--- src/rtl/mem_defs.sv ---
// mem_defs: shared definitions for the MEM-stage SRAM responder.
//   - mem_op_e     : 4-bit load/store operation encoding driven by the MEM stage
//   - state_e      : controller state encoding (IDLE, ACCESS, DONE)
//   - is_load / is_store / is_req : op classification helpers
//   - is_misaligned: alignment rule used when MEM_ALIGN_CHECK_EN is defined
package mem_defs;

    typedef enum logic [3:0] {
        MEM_NOP = 4'd0,
        MEM_LB  = 4'd1,
        MEM_LBU = 4'd2,
        MEM_LH  = 4'd3,
        MEM_LHU = 4'd4,
        MEM_LW  = 4'd5,
        MEM_SB  = 4'd6,
        MEM_SH  = 4'd7,
        MEM_SW  = 4'd8
    } mem_op_e;

    typedef enum logic [1:0] {
        IDLE   = 2'd0,
        ACCESS = 2'd1,
        DONE   = 2'd2
    } state_e;

    function automatic logic is_load(input logic [3:0] op);
        return (op == MEM_LB) || (op == MEM_LBU) || (op == MEM_LH) ||
               (op == MEM_LHU) || (op == MEM_LW);
    endfunction

    function automatic logic is_store(input logic [3:0] op);
        return (op == MEM_SB) || (op == MEM_SH) || (op == MEM_SW);
    endfunction

    // Undefined codes (9..15) classify as neither, so they behave like MEM_NOP.
    function automatic logic is_req(input logic [3:0] op);
        return is_load(op) || is_store(op);
    endfunction

    function automatic logic is_misaligned(input logic [3:0] op, input logic [1:0] addr_lo);
        return (((op == MEM_LW) || (op == MEM_SW)) && (addr_lo != 2'b00)) ||
               (((op == MEM_LH) || (op == MEM_LHU) || (op == MEM_SH)) && addr_lo[0]);
    endfunction

endpackage

--- src/rtl/mem_lane_align.sv ---
// mem_lane_align: combinational lane steering for the SRAM responder.
//   op, addr_lo   : operation and byte offset within the 32-bit word
//   store_data    : right-aligned store data
//   rdata         : raw SRAM word
//   wdata         : store data replicated onto the byte lanes
//   be_n          : active-low byte enables (0000 for loads, 1111 for no op)
//   load_data     : sign/zero-extended load result (0 for stores and no op)
module mem_lane_align
    import mem_defs::*;
(
    input  logic [3:0]  op,
    input  logic [1:0]  addr_lo,
    input  logic [31:0] store_data,
    input  logic [31:0] rdata,
    output logic [31:0] wdata,
    output logic [3:0]  be_n,
    output logic [31:0] load_data
);

    logic [7:0]  rd_byte;
    logic [15:0] rd_half;

    always_comb begin
        case (addr_lo)
            2'd0:    rd_byte = rdata[7:0];
            2'd1:    rd_byte = rdata[15:8];
            2'd2:    rd_byte = rdata[23:16];
            default: rd_byte = rdata[31:24];
        endcase
        // addr_lo[0] is deliberately ignored for halfwords.
        rd_half = addr_lo[1] ? rdata[31:16] : rdata[15:0];
    end

    always_comb begin
        wdata     = '0;
        be_n      = 4'b1111;
        load_data = '0;
        case (op)
            MEM_LB:  begin be_n = 4'b0000; load_data = {{24{rd_byte[7]}}, rd_byte}; end
            MEM_LBU: begin be_n = 4'b0000; load_data = {24'd0, rd_byte}; end
            MEM_LH:  begin be_n = 4'b0000; load_data = {{16{rd_half[15]}}, rd_half}; end
            MEM_LHU: begin be_n = 4'b0000; load_data = {16'd0, rd_half}; end
            MEM_LW:  begin be_n = 4'b0000; load_data = rdata; end
            // Stores replicate the data so whichever lane is enabled sees it.
            MEM_SB:  begin wdata = {4{store_data[7:0]}};  be_n = ~(4'b0001 << addr_lo); end
            MEM_SH:  begin wdata = {2{store_data[15:0]}}; be_n = addr_lo[1] ? 4'b0011 : 4'b1100; end
            MEM_SW:  begin wdata = store_data;            be_n = 4'b0000; end
            default: ;
        endcase
    end

endmodule

--- src/rtl/mem_sram_ctrl.sv ---
// mem_sram_ctrl: MEM-stage load/store responder driving an asynchronous
// 32-bit SRAM. A request is taken in IDLE, the strobes are held for
// WAIT_CYCLES cycles in ACCESS, and DONE gives a one-cycle success pulse.
// All outputs are registered.
//   clk, rst           : clock, synchronous active-high reset
//   ramOp_i/ramAddr_i/storeData_i : request from the MEM stage
//   success_o, loadData_o, misalign_o : completion pulse, extended load data,
//                        misalignment pulse
//   sram_*             : SRAM address, data, drive enable and active-low strobes
//   state_dbg          : current controller state (mem_defs::state_e)
// Optional build macro: MEM_ALIGN_CHECK_EN -- misaligned word/halfword requests
// skip the SRAM and complete after one cycle with misalign_o set.
module mem_sram_ctrl
    import mem_defs::*;
#(
    parameter int WAIT_CYCLES = 2,
    parameter int ADDR_W      = 20
) (
    input  logic              clk,
    input  logic              rst,
    input  logic [3:0]        ramOp_i,
    input  logic [31:0]       ramAddr_i,
    input  logic [31:0]       storeData_i,
    output logic              success_o,
    output logic [31:0]       loadData_o,
    output logic              misalign_o,
    output logic [ADDR_W-1:0] sram_addr_o,
    input  logic [31:0]       sram_dq_i,
    output logic [31:0]       sram_dq_o,
    output logic              sram_dq_oe,
    output logic              sram_ce_n,
    output logic              sram_oe_n,
    output logic              sram_we_n,
    output logic [3:0]        sram_be_n,
    output logic [1:0]        state_dbg
);

    localparam int CW = (WAIT_CYCLES > 1) ? $clog2(WAIT_CYCLES) : 1;

    state_e            state, state_n;
    logic [CW-1:0]     wait_cnt, wait_cnt_n;
    logic [3:0]        op_q, op_n;
    logic [1:0]        addr_lo_q, addr_lo_n;
    logic [ADDR_W-1:0] addr_n;
    logic              mis_q, mis_n, mis_req;
    logic              accept, capture, in_access, active;
    logic [31:0]       lane_wdata, lane_load;
    logic [3:0]        lane_be_n;

    // Byte-address bits above the SRAM word address are not used.
    logic unused_addr_hi;
    assign unused_addr_hi = &{1'b0, ramAddr_i[31:ADDR_W+2]};

`ifdef MEM_ALIGN_CHECK_EN
    assign mis_req = is_misaligned(ramOp_i, ramAddr_i[1:0]);
`else
    assign mis_req = 1'b0;
`endif

    assign accept  = (state == IDLE) && is_req(ramOp_i);
    assign capture = (state == ACCESS) && (wait_cnt == '0);

    // Steering works on the op/offset that will be current next cycle, so the
    // registered be_n/dq outputs line up with the first ACCESS cycle.
    mem_lane_align u_lane_align (
        .op         (op_n),
        .addr_lo    (addr_lo_n),
        .store_data (storeData_i),
        .rdata      (sram_dq_i),
        .wdata      (lane_wdata),
        .be_n       (lane_be_n),
        .load_data  (lane_load)
    );

    always_comb begin
        state_n    = state;
        wait_cnt_n = wait_cnt;
        op_n       = op_q;
        addr_lo_n  = addr_lo_q;
        addr_n     = sram_addr_o;
        mis_n      = mis_q;
        case (state)
            IDLE: begin
                if (accept) begin
                    op_n       = ramOp_i;
                    addr_lo_n  = ramAddr_i[1:0];
                    addr_n     = ramAddr_i[ADDR_W+1:2];
                    mis_n      = mis_req;
                    wait_cnt_n = CW'(WAIT_CYCLES - 1);
                    state_n    = mis_req ? DONE : ACCESS;
                end
            end
            ACCESS: begin
                if (wait_cnt == '0) state_n = DONE;
                else                wait_cnt_n = wait_cnt - 1'b1;
            end
            DONE:    state_n = IDLE;
            default: state_n = IDLE;
        endcase
        in_access = (state_n == ACCESS);
        // Address, byte enables and store drive stay up through DONE for hold.
        active    = ((state_n == ACCESS) || (state_n == DONE)) && !mis_n;
    end

    always_ff @(posedge clk) begin
        if (rst) begin
            state       <= IDLE;
            wait_cnt    <= '0;
            op_q        <= MEM_NOP;
            addr_lo_q   <= 2'b00;
            mis_q       <= 1'b0;
            success_o   <= 1'b0;
            misalign_o  <= 1'b0;
            loadData_o  <= '0;
            sram_addr_o <= '0;
            sram_dq_o   <= '0;
            sram_dq_oe  <= 1'b0;
            sram_ce_n   <= 1'b1;
            sram_oe_n   <= 1'b1;
            sram_we_n   <= 1'b1;
            sram_be_n   <= 4'b1111;
        end else begin
            state       <= state_n;
            wait_cnt    <= wait_cnt_n;
            op_q        <= op_n;
            addr_lo_q   <= addr_lo_n;
            mis_q       <= mis_n;
            sram_addr_o <= addr_n;
            if (accept) sram_dq_o <= lane_wdata;
            sram_ce_n   <= !in_access;
            sram_oe_n   <= !(in_access && is_load(op_n));
            sram_we_n   <= !(in_access && is_store(op_n));
            sram_dq_oe  <= active && is_store(op_n);
            sram_be_n   <= active ? lane_be_n : 4'b1111;
            success_o   <= (state_n == DONE);
            misalign_o  <= (state_n == DONE) && mis_n;
            // Last ACCESS cycle: sram_dq_i is valid under oe_n; stores give 0.
            if (capture)                loadData_o <= lane_load;
            else if (accept && mis_req) loadData_o <= '0;
        end
    end

    assign state_dbg = state;

endmodule
--- config.mk ---
export PLATFORM = asap7
export DESIGN_NAME = mem_sram_ctrl
export DESIGN_NICKNAME = d
export VERILOG_FILES = /design/src/rtl/mem_defs.sv /design/src/rtl/mem_lane_align.sv /design/src/rtl/mem_sram_ctrl.sv
export SDC_FILE = /design/constraint.sdc
export NUM_CORES = 1
export LEC_CHECK = 0
export BUFFER_PORTS_ARGS = -buffer_cell BUFx2_ASAP7_75t_R
export CORE_UTILIZATION = 49
export CORNER = BC
export CTS_BUF_LIST = BUFx4_ASAP7_75t_R BUFx8_ASAP7_75t_R
export CTS_CLUSTER_DIAMETER = 15
export DETAILED_ROUTE_END_ITERATION = 16
export GPL_TIMING_DRIVEN = 0
export PLACE_DENSITY = 0.91
export RECOVER_POWER = 100
export SYNTH_ARGS = -nofsm -noshare
export SYNTH_HDL_FRONTEND = slang
export SYNTH_SLANG_ARGS = --single-unit
--- constraint.sdc ---
# times in ps, capacitances in fF
create_clock -name clk -period 250 [get_ports clk]
set_clock_uncertainty 15 [all_clocks]
set_input_delay 50 -clock clk [delete_from_list [all_inputs] [get_ports clk]]
set_output_delay 50 -clock clk [all_outputs]
set_load 1 [all_outputs]
[Word-level counts from Yosys, hierarchy flattened]
Cells that the tools add are included.
Word-level totals
  register bits: 104
  bits in latches: 0
  RAM bits: 0
  ROM bits: 0
  input bits: 102
  output and inout bits: 96
  memories kept: 0
Operators by class
  add/sub/neg operators: 1
  multiply operators: 0
  div/mod/pow operators: 0
  magnitude comparators: 0
  equal/unequal tests: 22
  shift-type cells: 1
  mux-type cells: 19
  bitwise logic cells: 3
  reductions and logical operators: 32
Operator list (count)
  $pmux 32 s5: 1
  $pmux 32 s3: 1
  $eq 4x3->1 const B: 8
  $mux 32: 1
  $pmux 8 s3: 1
  $eq 4x2->1 const B: 4
  $mux 16: 1
  $logic_or 1x1->1: 14
  $mux 4: 3
  $pmux 4 s3: 1
  $eq 4x1->1 const B: 2
  $eq 4x4->1 const B: 2
  $mux 2: 4
  $logic_and 1x1->1: 7
  $eq 2x1->1 const B: 3
  $reduce_or 6->1: 1
  $eq 2x2->1 const B: 2
  $logic_not 1->1: 4
  $logic_not 2->1: 2
  $mux 1: 4
  $not 4->4: 1
  $pmux 2 s2: 1
  $reduce_and 2->1: 2
  $shl 1x2->4 const A: 1
  6 further kinds: 7

[Longest topological paths before layout]
Gate-level depths: netlist of the first run.
  word-level depth: 16
  mapped depth: 10

[By module]
A second synthesis of the first run with hierarchy kept.
Second synthesis, totals
  cells, all modules: 670
  area total of the unflattened synthesis: 80.657 sq um
By module, submodules not included
  mem_sram_ctrl: instances 1, cells an instance 483, area an instance 62.227 sq um, seq. area each 30.035 sq um
  mem_lane_align: instances 1, cells an instance 187, area an instance 18.429 sq um, seq. area each 0.000 sq um

[Least setup slack after synthesis of the first run]
Ideal clock, no wire load.
  path kind: register -> register
  start: register, netlist name success_o
  end: register loadData_o[23]
  library setup time: 15.2 ps
  arrival: 229.0 ps
  required time: 219.8 ps
  setup slack: -9.2 ps
  cell stages (with the launch flop): 10
  clock period less this slack: 259.2 ps
  cells stage by stage: DFFHQNx1 -> AND2x2 -> BUFx3 -> AND4x1 -> AO31x2 -> AND3x4 -> AO21x2 -> BUFx6f -> AO21x1 -> OA211x2
RTL lines
  to (signal assigned): line mem_sram_ctrl.sv:138  | if (capture) loadData_o <= lane_load;
  to (decl): line mem_sram_ctrl.sv:25  | output logic [31:0] loadData_o,

[Final worst setup path of the first run]
  start: register state[0], in the netlist state_dbg[0]
  end: register sram_dq_o[19]
On the way
  cells in the longest elaborated chain, start to end: 6
  elaborated cells between the ends (all ways): 8
  classes of those cells: eq/ne: 3; mux: 3; reduce/logical: 2
RTL lines
  from (decl): line mem_sram_ctrl.sv:40  | state_e state, state_n;
  from (signal assigned): line mem_sram_ctrl.sv:123  | state <= state_n;
  $logic_not 2->1 (*): line mem_sram_ctrl.sv:60, mem_sram_ctrl.sv:82
  $logic_and 1x1->1: line mem_sram_ctrl.sv:60  | assign accept = (state == IDLE) && is_req(ramOp_i);
  $mux 4: line mem_sram_ctrl.sv:84  | if (accept) begin
  $mux 4: line mem_sram_ctrl.sv:82  | case (state)
  $eq 4x4->1 or $eq 4x3->1 (tied branches): line mem_lane_align.sv:38  | case (op)
  $pmux 32 s3: line mem_lane_align.sv:38
  to (signal assigned): line mem_sram_ctrl.sv:129  | if (accept) sram_dq_o <= lane_wdata;
  to (decl): line mem_sram_ctrl.sv:29  | output logic [31:0] sram_dq_o,
Mark *: on every way between the ends. The rest lies on a longest branch, timed or not.
A chain may end at the register's enable or synchronous reset.

==> results.cfg, run 1 <==
[sta]
rsz0062_at_grt = true
slew_headroom_pct = 85.8
finalSetupViolCount = 43
drv_slew = 0
final-hold-violation-count = 0
tightest_slew_ps = 45.6
clock.fmax_mhz = 3900
fin_crit_ps = 256
fin_setup_tns_ps = -152
fin_crit_sh_pct = 103
setup_slack_ps = -6.39

[clock_network]
cts_sinks = 103
cts_buffer_depth = 2
numCtsBuffers = 9
cts_root_buf = BUFx4
cts_tree = built
cts.htree.levels = 3
clock_latency_ps = 50
cts.reportedPaths.clkPinSlew_ps = 22

[status]
violations = negative setup slack
status = complete, but fails checks

[pwr]
total_leakage_power_nw = 66.7
power_density_nw_per_um2 = 16400
vdd_ir_drop_max_mv = 4.46
power_mw = 1.68

[yosys]
synth_flop_cell = DFFHQNx1
yosysTopAreaCell = DFFHQNx1
postSynthAreaPerCell_um2 = 0.125
netlist_area_um2 = 79.8
yosysMostFrequentCell = INVx1
yosys_warnings = 1
syn_inst = 640
yosys.area.top_type_share_pct = 37.6
ys_ff_latch = 103
yosys-top-cells-count = 108 x INVx1, 103 x DFFHQNx1, 86 x AO21x1
netlist_top_cells_area = DFFHQNx1 38%, AO21x1 9.4%, OA211x2 8.3%
syn_nets = 742
async_reset_ff_share_pct = 0
netlist-cell-type-count = 33
yosysSeqAreaShare_pct = 37.6

[critical_path]
cp-end-kind = flip-flop
path_class = flip-flop to flip-flop
cp_max_fo = 8
cp.required_ps = 285
arrival_ps = 291
worst_setup_path_start_kind = flip-flop

[detailed_routing]
drc = 0
wl_m2_um = 687
wl_m3_um = 981
drtPass1Iterations = 4
top_layer_used = M5
post_drt_via_cell_ratio = 7.38
vias = 7160
wl_per_cell_um = 2.22
drtAntennaViolNets = 0
first_iter_violations = 211
drt_wl_total_um = 2150
route.m4.wl_um = 321

[finish]
nets = 976
diodes = 0
finalCoreUtilization_pct = 65.2
nFillCells = 737
syn2layout_area_growth_pct = 28.7
drive_gt1_share_pct = 49.5
seq_area_um2 = 30.1
multi_input_area_um2 = 41.6

[global_routing]
grt_pass1_vias = 6437
overflow = 0
grt.total_usage_pct = 11.6
grt_pass1_wl_um = 3170
grt_max_degree = 16

[floorplan]
rows = 46
core_um2 = 158
die_w_um = 14.8
dieArea_um2 = 218
ioPinCount = 198
die_h_um = 14.8
initial_core_util_pct = 50.6

[placed_design]
portBuffers = 187
hpwlAfterDp_um = 1610
place.gp.congestion = 0.615

[flow_run]
cap_violations = 0

[min_path]
min_path_type = primary input to flip-flop
-- worst max-delay path, cell delays in order (launching register included) --
cell and delay (ps):
DFFHQNx2 53, NAND2x2 19, BUFx6f 16, OR3x1 11, OA31x2 28, NOR2x1 12, OA211x2 34, BUFx6f 18
AO221x1 21, OA211x2 25
-- final cells by class --
type                            count  area share (%)
Clock inverter                      3           0.227
Timing Repair Buffer              223            17.0
Sequential cell                   103            29.3
Inverter                          110            4.73
Multi-Input combinational cell    380            40.5
Clock buffer                       12            1.26
Tap cell                           92            2.61
Buffer                             47            4.34
-- sequential cells by signal (all words and copies together) (netlist names), 2 cells and up --
signal	flops
addr_lo_q	2
loadData_o	32
op_q	4
sram_addr_o	20
sram_be_n	4
sram_dq_o	32
-- cells in the final DEF (no fill, tap or decap), types with 8 or more instances in the layout --
cell type    n
OR2x2       10
BUFx4       11
NAND2x1     16
OR3x1       35
AND3x1      29
AND2x2      30
OA211x2     57
BUFx3       28
OA21x2      21
BUFx6f      20
AO221x1     23
AOI21x1      9
AO21x1      85
INVx1      108
DFFHQNx1   101
BUFx2      219
AO32x1       8
AOI221x1    17
-- metal layers --
metal  vias to the layer above  global-route usage, %
M5                           0                   5.65
M2                        3626                   25.5
M1                        2709                      -
M3                         666                   22.2
M7                           -                      0
M6                           0                      0
M4                         159                   3.54
-- per-stage QoR --
step	setup slack, ps	instance area, µm²	hold WS, ps	std cells
finish	-6.39	103	1.24	970
global route	-10.1	103	-1.60	970
CTS	-1.19	102	1.45	961
detailed placement	-46.9	96.3	26.9	919
global placement	-43.5	96.3	27.1	919
floorplan	-6.43	80.0	25.7	640
-- cells by family (layout without fill, tap and decap cells) --
kind of cell           Yosys count  in the layout  synth area share (%)
flip-flops                     103            103                  37.6
AO/OA/AOI/OAI                  233            233                  34.1
AND/OR/NAND/NOR                144            144                  16.7
buffers and inverters          157            395                  10.9
XOR/XNOR                         3              3                 0.603
-- where the power goes --
| group | switching [mW] | internal, mW |
|---|---|---|
| logic | 0.284 | 0.322 |
| registers | 0.0247 | 0.713 |
| clock network | 0.208 | 0.130 |
-- worst paths after layout --
| check | start | end | slack (ps) | depth (start not counted) |
|---|---|---|---|---|
| max | state_dbg[0]$_SDFF_PP0_ | sram_dq_o[19]$_SDFFE_PP0P_ | -6 | 9 |
| min | storeData_i[30] | sram_dq_o[30]$_SDFFE_PP0P_ | 1 | 3 |
| min reg2reg | sram_dq_o[15]$_SDFFE_PP0P_ | sram_dq_o[15]$_SDFFE_PP0P_ | 28 | 1 |
| max reg2reg | state_dbg[0]$_SDFF_PP0_ | sram_dq_o[19]$_SDFFE_PP0P_ | -6 | 9 |
-- timing repair --
action,in CTS,in global routing
pin swaps,18,40
endpoints found under the setup margin,62,56
hold buffers,0,0
resized for setup,26,13
gates cloned,4,2
setup buffers,23,7
(Power assumes the default switching activity.)
==> run 2: changes to the inputs <==
--- a/config.mk
+++ b/config.mk
@@ -6,13 +6,12 @@
 export NUM_CORES = 1
 export LEC_CHECK = 0
 export BUFFER_PORTS_ARGS = -buffer_cell BUFx2_ASAP7_75t_R
-export CORE_UTILIZATION = 49
+export CORE_UTILIZATION = 48
 export CORNER = BC
-export CTS_BUF_LIST = BUFx4_ASAP7_75t_R BUFx8_ASAP7_75t_R
 export CTS_CLUSTER_DIAMETER = 15
 export DETAILED_ROUTE_END_ITERATION = 16
 export GPL_TIMING_DRIVEN = 0
-export PLACE_DENSITY = 0.91
+export PLACE_DENSITY = 0.9
 export RECOVER_POWER = 100
 export SYNTH_ARGS = -nofsm -noshare
 export SYNTH_HDL_FRONTEND = slang
==> results.cfg, run 2 (same netlist as run 1, synthesis figures left out) <==
[clock_network]
cts_root_buf = BUFx4
cts_tree = built
cts.reportedPaths.clkPinSlew_ps = 24
cts.htree.levels = 3
clock_latency_ps = 51
cts_sinks = 103
numCtsBuffers = 9
cts_buffer_depth = 2

[pwr]
power_density_nw_per_um2 = 16800
vdd_ir_drop_max_mv = 4.46
total_leakage_power_nw = 66.9

[detailed_routing]
drtAntennaViolNets = 0
first_iter_violations = 266
wl_per_cell_um = 2.22
drtPass1Iterations = 4
drt_wl_total_um = 2170
post_drt_via_cell_ratio = 7.42
vias = 7235
drc = 0

[placed_design]
hpwlAfterDp_um = 1620
portBuffers = 187
dpl-instance-area_um2 = 96.4
place.gp.congestion = 0.587

[finish]
syn2layout_area_growth_pct = 29.2
reg_top3 = loadData_o: 32 flops, sram_dq_o: 32 flops, sram_addr_o: 20 flops
finalCoreUtilization_pct = 63.2
nets = 978
diodes = 0
drive_gt1_share_pct = 49.5
final_common_cell = BUFx2
nFillCells = 780
layout_common_cells = 224 x BUFx2, 108 x INVx1, 101 x DFFHQNx1
final_area_um2 = 103

[global_routing]
grt.total_usage_pct = 11.3
grt_max_degree = 17
grt_pass1_wl_um = 3220
grt_pass1_vias = 6478
overflow = 0

[critical_path]
rr_endpoint = loadData_o[22]$_SDFFE_PP0P_
worstReg2RegStart = success_o$_SDFF_PP0_
r2r_cells = 9
path_class = flip-flop to flip-flop
cp.required_ps = 285
worst_setup_path_start_kind = flip-flop
cp_slowest_cell = DFFHQNx2
crit_path_end = loadData_o[22]$_SDFFE_PP0P_
arrival_ps = 293
crit_path_max_incr_delay_ps = 52
crit_chain = NAND2x2 -> OR3x2 -> BUFx6f -> OA211x2 -> OR2x2 -> OA21x2 -> OA21x2 -> BUFx6f -> OA211x2
cp_max_fo = 10
cp-end-kind = flip-flop
critPathLaunch = success_o$_SDFF_PP0_
r2r_slack_ps = -8

[floorplan]
initial_core_util_pct = 48.9
dieArea_um2 = 222
rows = 47
ioPinCount = 198
core_um2 = 163
die_h_um = 14.9
die_w_um = 14.9

[sta]
slew_headroom_pct = 86.0
fin_crit_sh_pct = 103
clock.fmax_mhz = 3880
finalSetupViolCount = 55
final-hold-violation-count = 0
fin_crit_ps = 258
drv_slew = 0
tightest_slew_ps = 44.8
rsz0062_at_grt = true
setup_slack_ps = -7.69

[min_path]
min_path_type = primary input to flip-flop

[flow_run]
cap_violations = 0

[status]
violations = negative setup slack
status = complete, but fails checks
==> run 2: changes by cell type in the layout (fill, tap and decap cells not counted), sizes merged <==
cell | before | now
BUF | 282 | 285
==> run 2: critical path, delay by kind of cell (launching register included) <==
| family | cells | cell delay, ps |
|---|---|---|
| AO/OA/AOI/OAI | 4 | 88 |
| buffers and inverters | 2 | 34 |
| flip-flops | 1 | 52 |
| AND/OR/NAND/NOR | 3 | 63 |
==> run 2: stage by stage <==
step                setup TNS (ps)  power [mW]  hold slack (ps)  setup WS, ps  std cells
global placement             -1992        1.31             27.1         -40.7        921
detailed placement           -2094        1.32             27.4         -42.4        921
global route                  -410        1.77            0.502         -11.0        975
finish                        -238        1.73             1.94         -7.69        975
floorplan                     -157        1.16             25.7         -6.43        640
CTS                          -12.3        1.71            0.793         -2.79        956
==> run 2: layout make-up <==
cell class | count | area [µm²] | area share, %
Sequential cell | 103 | 30.1 | 29.1
Tap cell | 94 | 2.74 | 2.66
Inverter | 110 | 4.86 | 4.71
Buffer | 46 | 4.24 | 4.11
Clock inverter | 3 | 0.262 | 0.254
Timing Repair Buffer | 226 | 17.7 | 17.2
Multi-Input combinational cell | 380 | 41.6 | 40.4
Clock buffer | 13 | 1.62 | 1.57
==> run 2: how the worst min path moves through the flow <==
stage                                    start                    endpoint  cells after the start
floorplan           sram_dq_o[10]$_SDFFE_PP0P_  sram_dq_o[10]$_SDFFE_PP0P_                      1
global placement    sram_dq_o[29]$_SDFFE_PP0P_  sram_dq_o[29]$_SDFFE_PP0P_                      1
detailed placement   sram_dq_o[9]$_SDFFE_PP0P_   sram_dq_o[9]$_SDFFE_PP0P_                      1
CTS                            storeData_i[27]  sram_dq_o[27]$_SDFFE_PP0P_                      3
global route                   storeData_i[30]  sram_dq_o[30]$_SDFFE_PP0P_                      3
finish                         storeData_i[29]  sram_dq_o[29]$_SDFFE_PP0P_                      3
==> run 2: timing repair <==
| item | 4_1_cts | 5_1_grt |
|---|---|---|
| hold endpoints to repair | 0 | 3 |
| hold buffers | 0 | 3 |
| pin swaps | 25 | 29 |
| endpoints found under the setup margin | 56 | 56 |
| setup buffers | 18 | 13 |
| resized for setup | 19 | 10 |
| cloned | 1 | 4 |
==> run 2: report_power, final <==
part           switching (mW)  internal (mW)  total [mW]
Sequential             0.0243          0.713       0.737
Clock                   0.219          0.168       0.387
Combinational           0.286          0.319       0.605
==> run 2: layer usage <==
layer / vias to the layer above / GRT usage [%] / wire length, µm / share of wire [%]
M1: 2714 / - / - / -
M4: 143 / 3.21 / 283 / 13
M5: 0 / 5.45 / 145 / 6.7
M6: 0 / 0 / 0 / 0
M2: 3715 / 24.6 / 716 / 33
M3: 663 / 21.8 / 1020 / 47
M7: - / 0 / 0 / 0
==> run 3: changes to the inputs <==
--- a/config.mk
+++ b/config.mk
@@ -5,7 +5,9 @@
 export SDC_FILE = /design/constraint.sdc
 export NUM_CORES = 1
 export LEC_CHECK = 0
+export ABC_CLOCK_PERIOD_IN_PS = 250
 export BUFFER_PORTS_ARGS = -buffer_cell BUFx2_ASAP7_75t_R
+export CORE_ASPECT_RATIO = 0.8
 export CORE_UTILIZATION = 48
 export CORNER = BC
 export CTS_CLUSTER_DIAMETER = 15
==> results.cfg, run 3 (same netlist as run 1, synthesis figures left out) <==
[sta]
rsz0062_at_grt = true
fin_crit_sh_pct = 105
fin_crit_ps = 262
finalSetupViolCount = 43
fin_setup_tns_ps = -324
tightest_slew_ps = 50.1
holdWs_ps = 2.84
clock.fmax_mhz = 3820
setup_slack_ps = -12.0
drv_slew = 0
final-hold-violation-count = 0
slew_headroom_pct = 84.4

[clock_network]
cts.htree.levels = 3
cts_buffer_depth = 2
numCtsBuffers = 9
cts.reportedPaths.clkPinSlew_ps = 22
cts_sinks = 103
cts_tree = built
clock_latency_ps = 50
cts_root_buf = BUFx4

[critical_path]
critPathLaunch = success_o$_SDFF_PP0_
crit_path_end = sram_dq_o[20]$_SDFFE_PP0P_
cp_max_fo = 5
arrival_ps = 297
path_class = flip-flop to flip-flop
rr_endpoint = sram_dq_o[20]$_SDFFE_PP0P_
r2r_cells = 9
cp_common_cell = OA211x2
r2r_slack_ps = -12
worst_setup_path_start_kind = flip-flop
cp-end-kind = flip-flop
crit_path_max_incr_delay_ps = 52
worstReg2RegStart = success_o$_SDFF_PP0_
crit_chain = AND2x4 -> AND3x4 -> OA31x2 -> NOR2x1 -> OA211x2 -> BUFx6f -> BUFx3 -> AO221x1 -> OA211x2
cp.required_ps = 285
cp_slowest_cell = DFFHQNx2

[status]
status = complete, but fails checks
violations = negative setup slack

[pwr]
total_leakage_power_nw = 65.7
vdd_ir_drop_max_mv = 6.32
power_density_nw_per_um2 = 16700

[placed_design]
place_ws_ps = -42.7
place.gp.congestion = 0.593
dp_cells = 911
hpwlAfterDp_um = 1640
portBuffers = 187

[detailed_routing]
drtPass1Iterations = 4
vias = 7193
drtAntennaViolNets = 0
post_drt_via_cell_ratio = 7.53
wl_per_cell_um = 2.25
drt_wl_total_um = 2150
drc = 0
first_iter_violations = 226

[finish]
final_cells = 955
final_common_cell = BUFx2
nets = 970
reg_top3 = loadData_o: 32 flops, sram_dq_o: 32 flops, sram_addr_o: 20 flops
finalCoreUtilization_pct = 62.6
diodes = 0
layout_common_cells = 223 x BUFx2, 108 x INVx1, 101 x DFFHQNx1
syn2layout_area_growth_pct = 27.8
drive_gt1_share_pct = 48.8

[global_routing]
grt_pass1_wl_um = 3190
grt_max_degree = 16
grt.total_usage_pct = 11.4
grt_pass1_vias = 6477
overflow = 0

[floorplan]
die_h_um = 13.5
die_w_um = 16.4
rows = 42
core_um2 = 163
initial_core_util_pct = 49.0
dieArea_um2 = 222
ioPinCount = 198

[flow_run]
cap_violations = 0

[min_path]
min_path_type = primary input to flip-flop
## run 3: cell types whose count changed in the layout (fill, tap and decap cells not counted), sizes merged
| cell | previous run | this run |
|---|---|---|
| CKINVDC | 0 | 1 |
| INV | 113 | 110 |
| BUF | 285 | 277 |
## run 3: layer usage
metal  vias to the layer above  routed length, µm  share of wire (%)  global-route usage [%]
M6                           0                  1              0.046                       0
M2                        3652                709                 33                    26.5
M3                         695                947                 44                    21.2
M4                         148                365                 17                    4.25
M5                           2                129                6.0                    4.23
M7                           -                  0                  0                       0
M1                        2696                  -                  -                       -
## run 3: layout make-up
| cell class | count | area, µm² |
|---|---|---|
| Sequential cell | 103 | 30.1 |
| Clock inverter | 1 | 0.321 |
| Fill cell | 805 | 60.9 |
| Buffer | 47 | 4.46 |
| Tap cell | 84 | 2.45 |
| Inverter | 110 | 4.86 |
| Clock buffer | 13 | 1.57 |
| Multi-Input combinational cell | 380 | 41.6 |
| Timing Repair Buffer | 217 | 16.7 |
## run 3: what timing repair did
action	4_1_cts	5_1_grt
setup buffers	21	5
endpoints found under the setup margin	56	54
gates resized for setup	25	3
pin swaps	35	13
cloned	2	0
hold endpoints to repair	0	2
hold buffers	0	2
## run 3: how the worst min path moves through the flow
| stage | slack [ps] | depth (start not counted) | startpoint | end |
|---|---|---|---|---|
| 2_1_floorplan | 26 | 1 | sram_dq_o[10]$_SDFFE_PP0P_ | sram_dq_o[10]$_SDFFE_PP0P_ |
| 3_3_place_gp | 27 | 1 | sram_dq_o[14]$_SDFFE_PP0P_ | sram_dq_o[14]$_SDFFE_PP0P_ |
| 3_5_place_dp | 27 | 1 | sram_dq_o[27]$_SDFFE_PP0P_ | sram_dq_o[27]$_SDFFE_PP0P_ |
| 4_1_cts | 0.4 | 3 | storeData_i[26] | sram_dq_o[26]$_SDFFE_PP0P_ |
| 5_1_grt | 0.5 | 3 | storeData_i[31] | sram_dq_o[31]$_SDFFE_PP0P_ |
| 6_report | 3 | 3 | storeData_i[28] | sram_dq_o[28]$_SDFFE_PP0P_ |
## run 3: metrics by stage
| stage | area (µm²) | power [mW] |
|---|---|---|
| 2_1_floorplan | 80.0 | 1.16 |
| 3_3_place_gp | 96.1 | 1.31 |
| 3_5_place_dp | 96.1 | 1.32 |
| 4_1_cts | 101 | 1.69 |
| 5_1_grt | 102 | 1.74 |
| 6_report | 102 | 1.70 |
## run 3: critical path, delay by kind of cell (launching register included)
| kind | cells | cell delay (ps) |
|---|---|---|
| and+or+nand+nor | 3 | 56 |
| DFF | 1 | 52 |
| buffers and inverters | 2 | 29 |
| AOI/OAI and AO/OA | 4 | 106 |
## run 3: where the power goes
| part | leakage, nW | switching (mW) | internal (mW) |
|---|---|---|---|
| Sequential | 16.6 | 0.0243 | 0.713 |
| Combinational | 47.8 | 0.284 | 0.314 |
| Clock | 1.37 | 0.208 | 0.159 |
| Total | 65.7 | 0.516 | 1.19 |
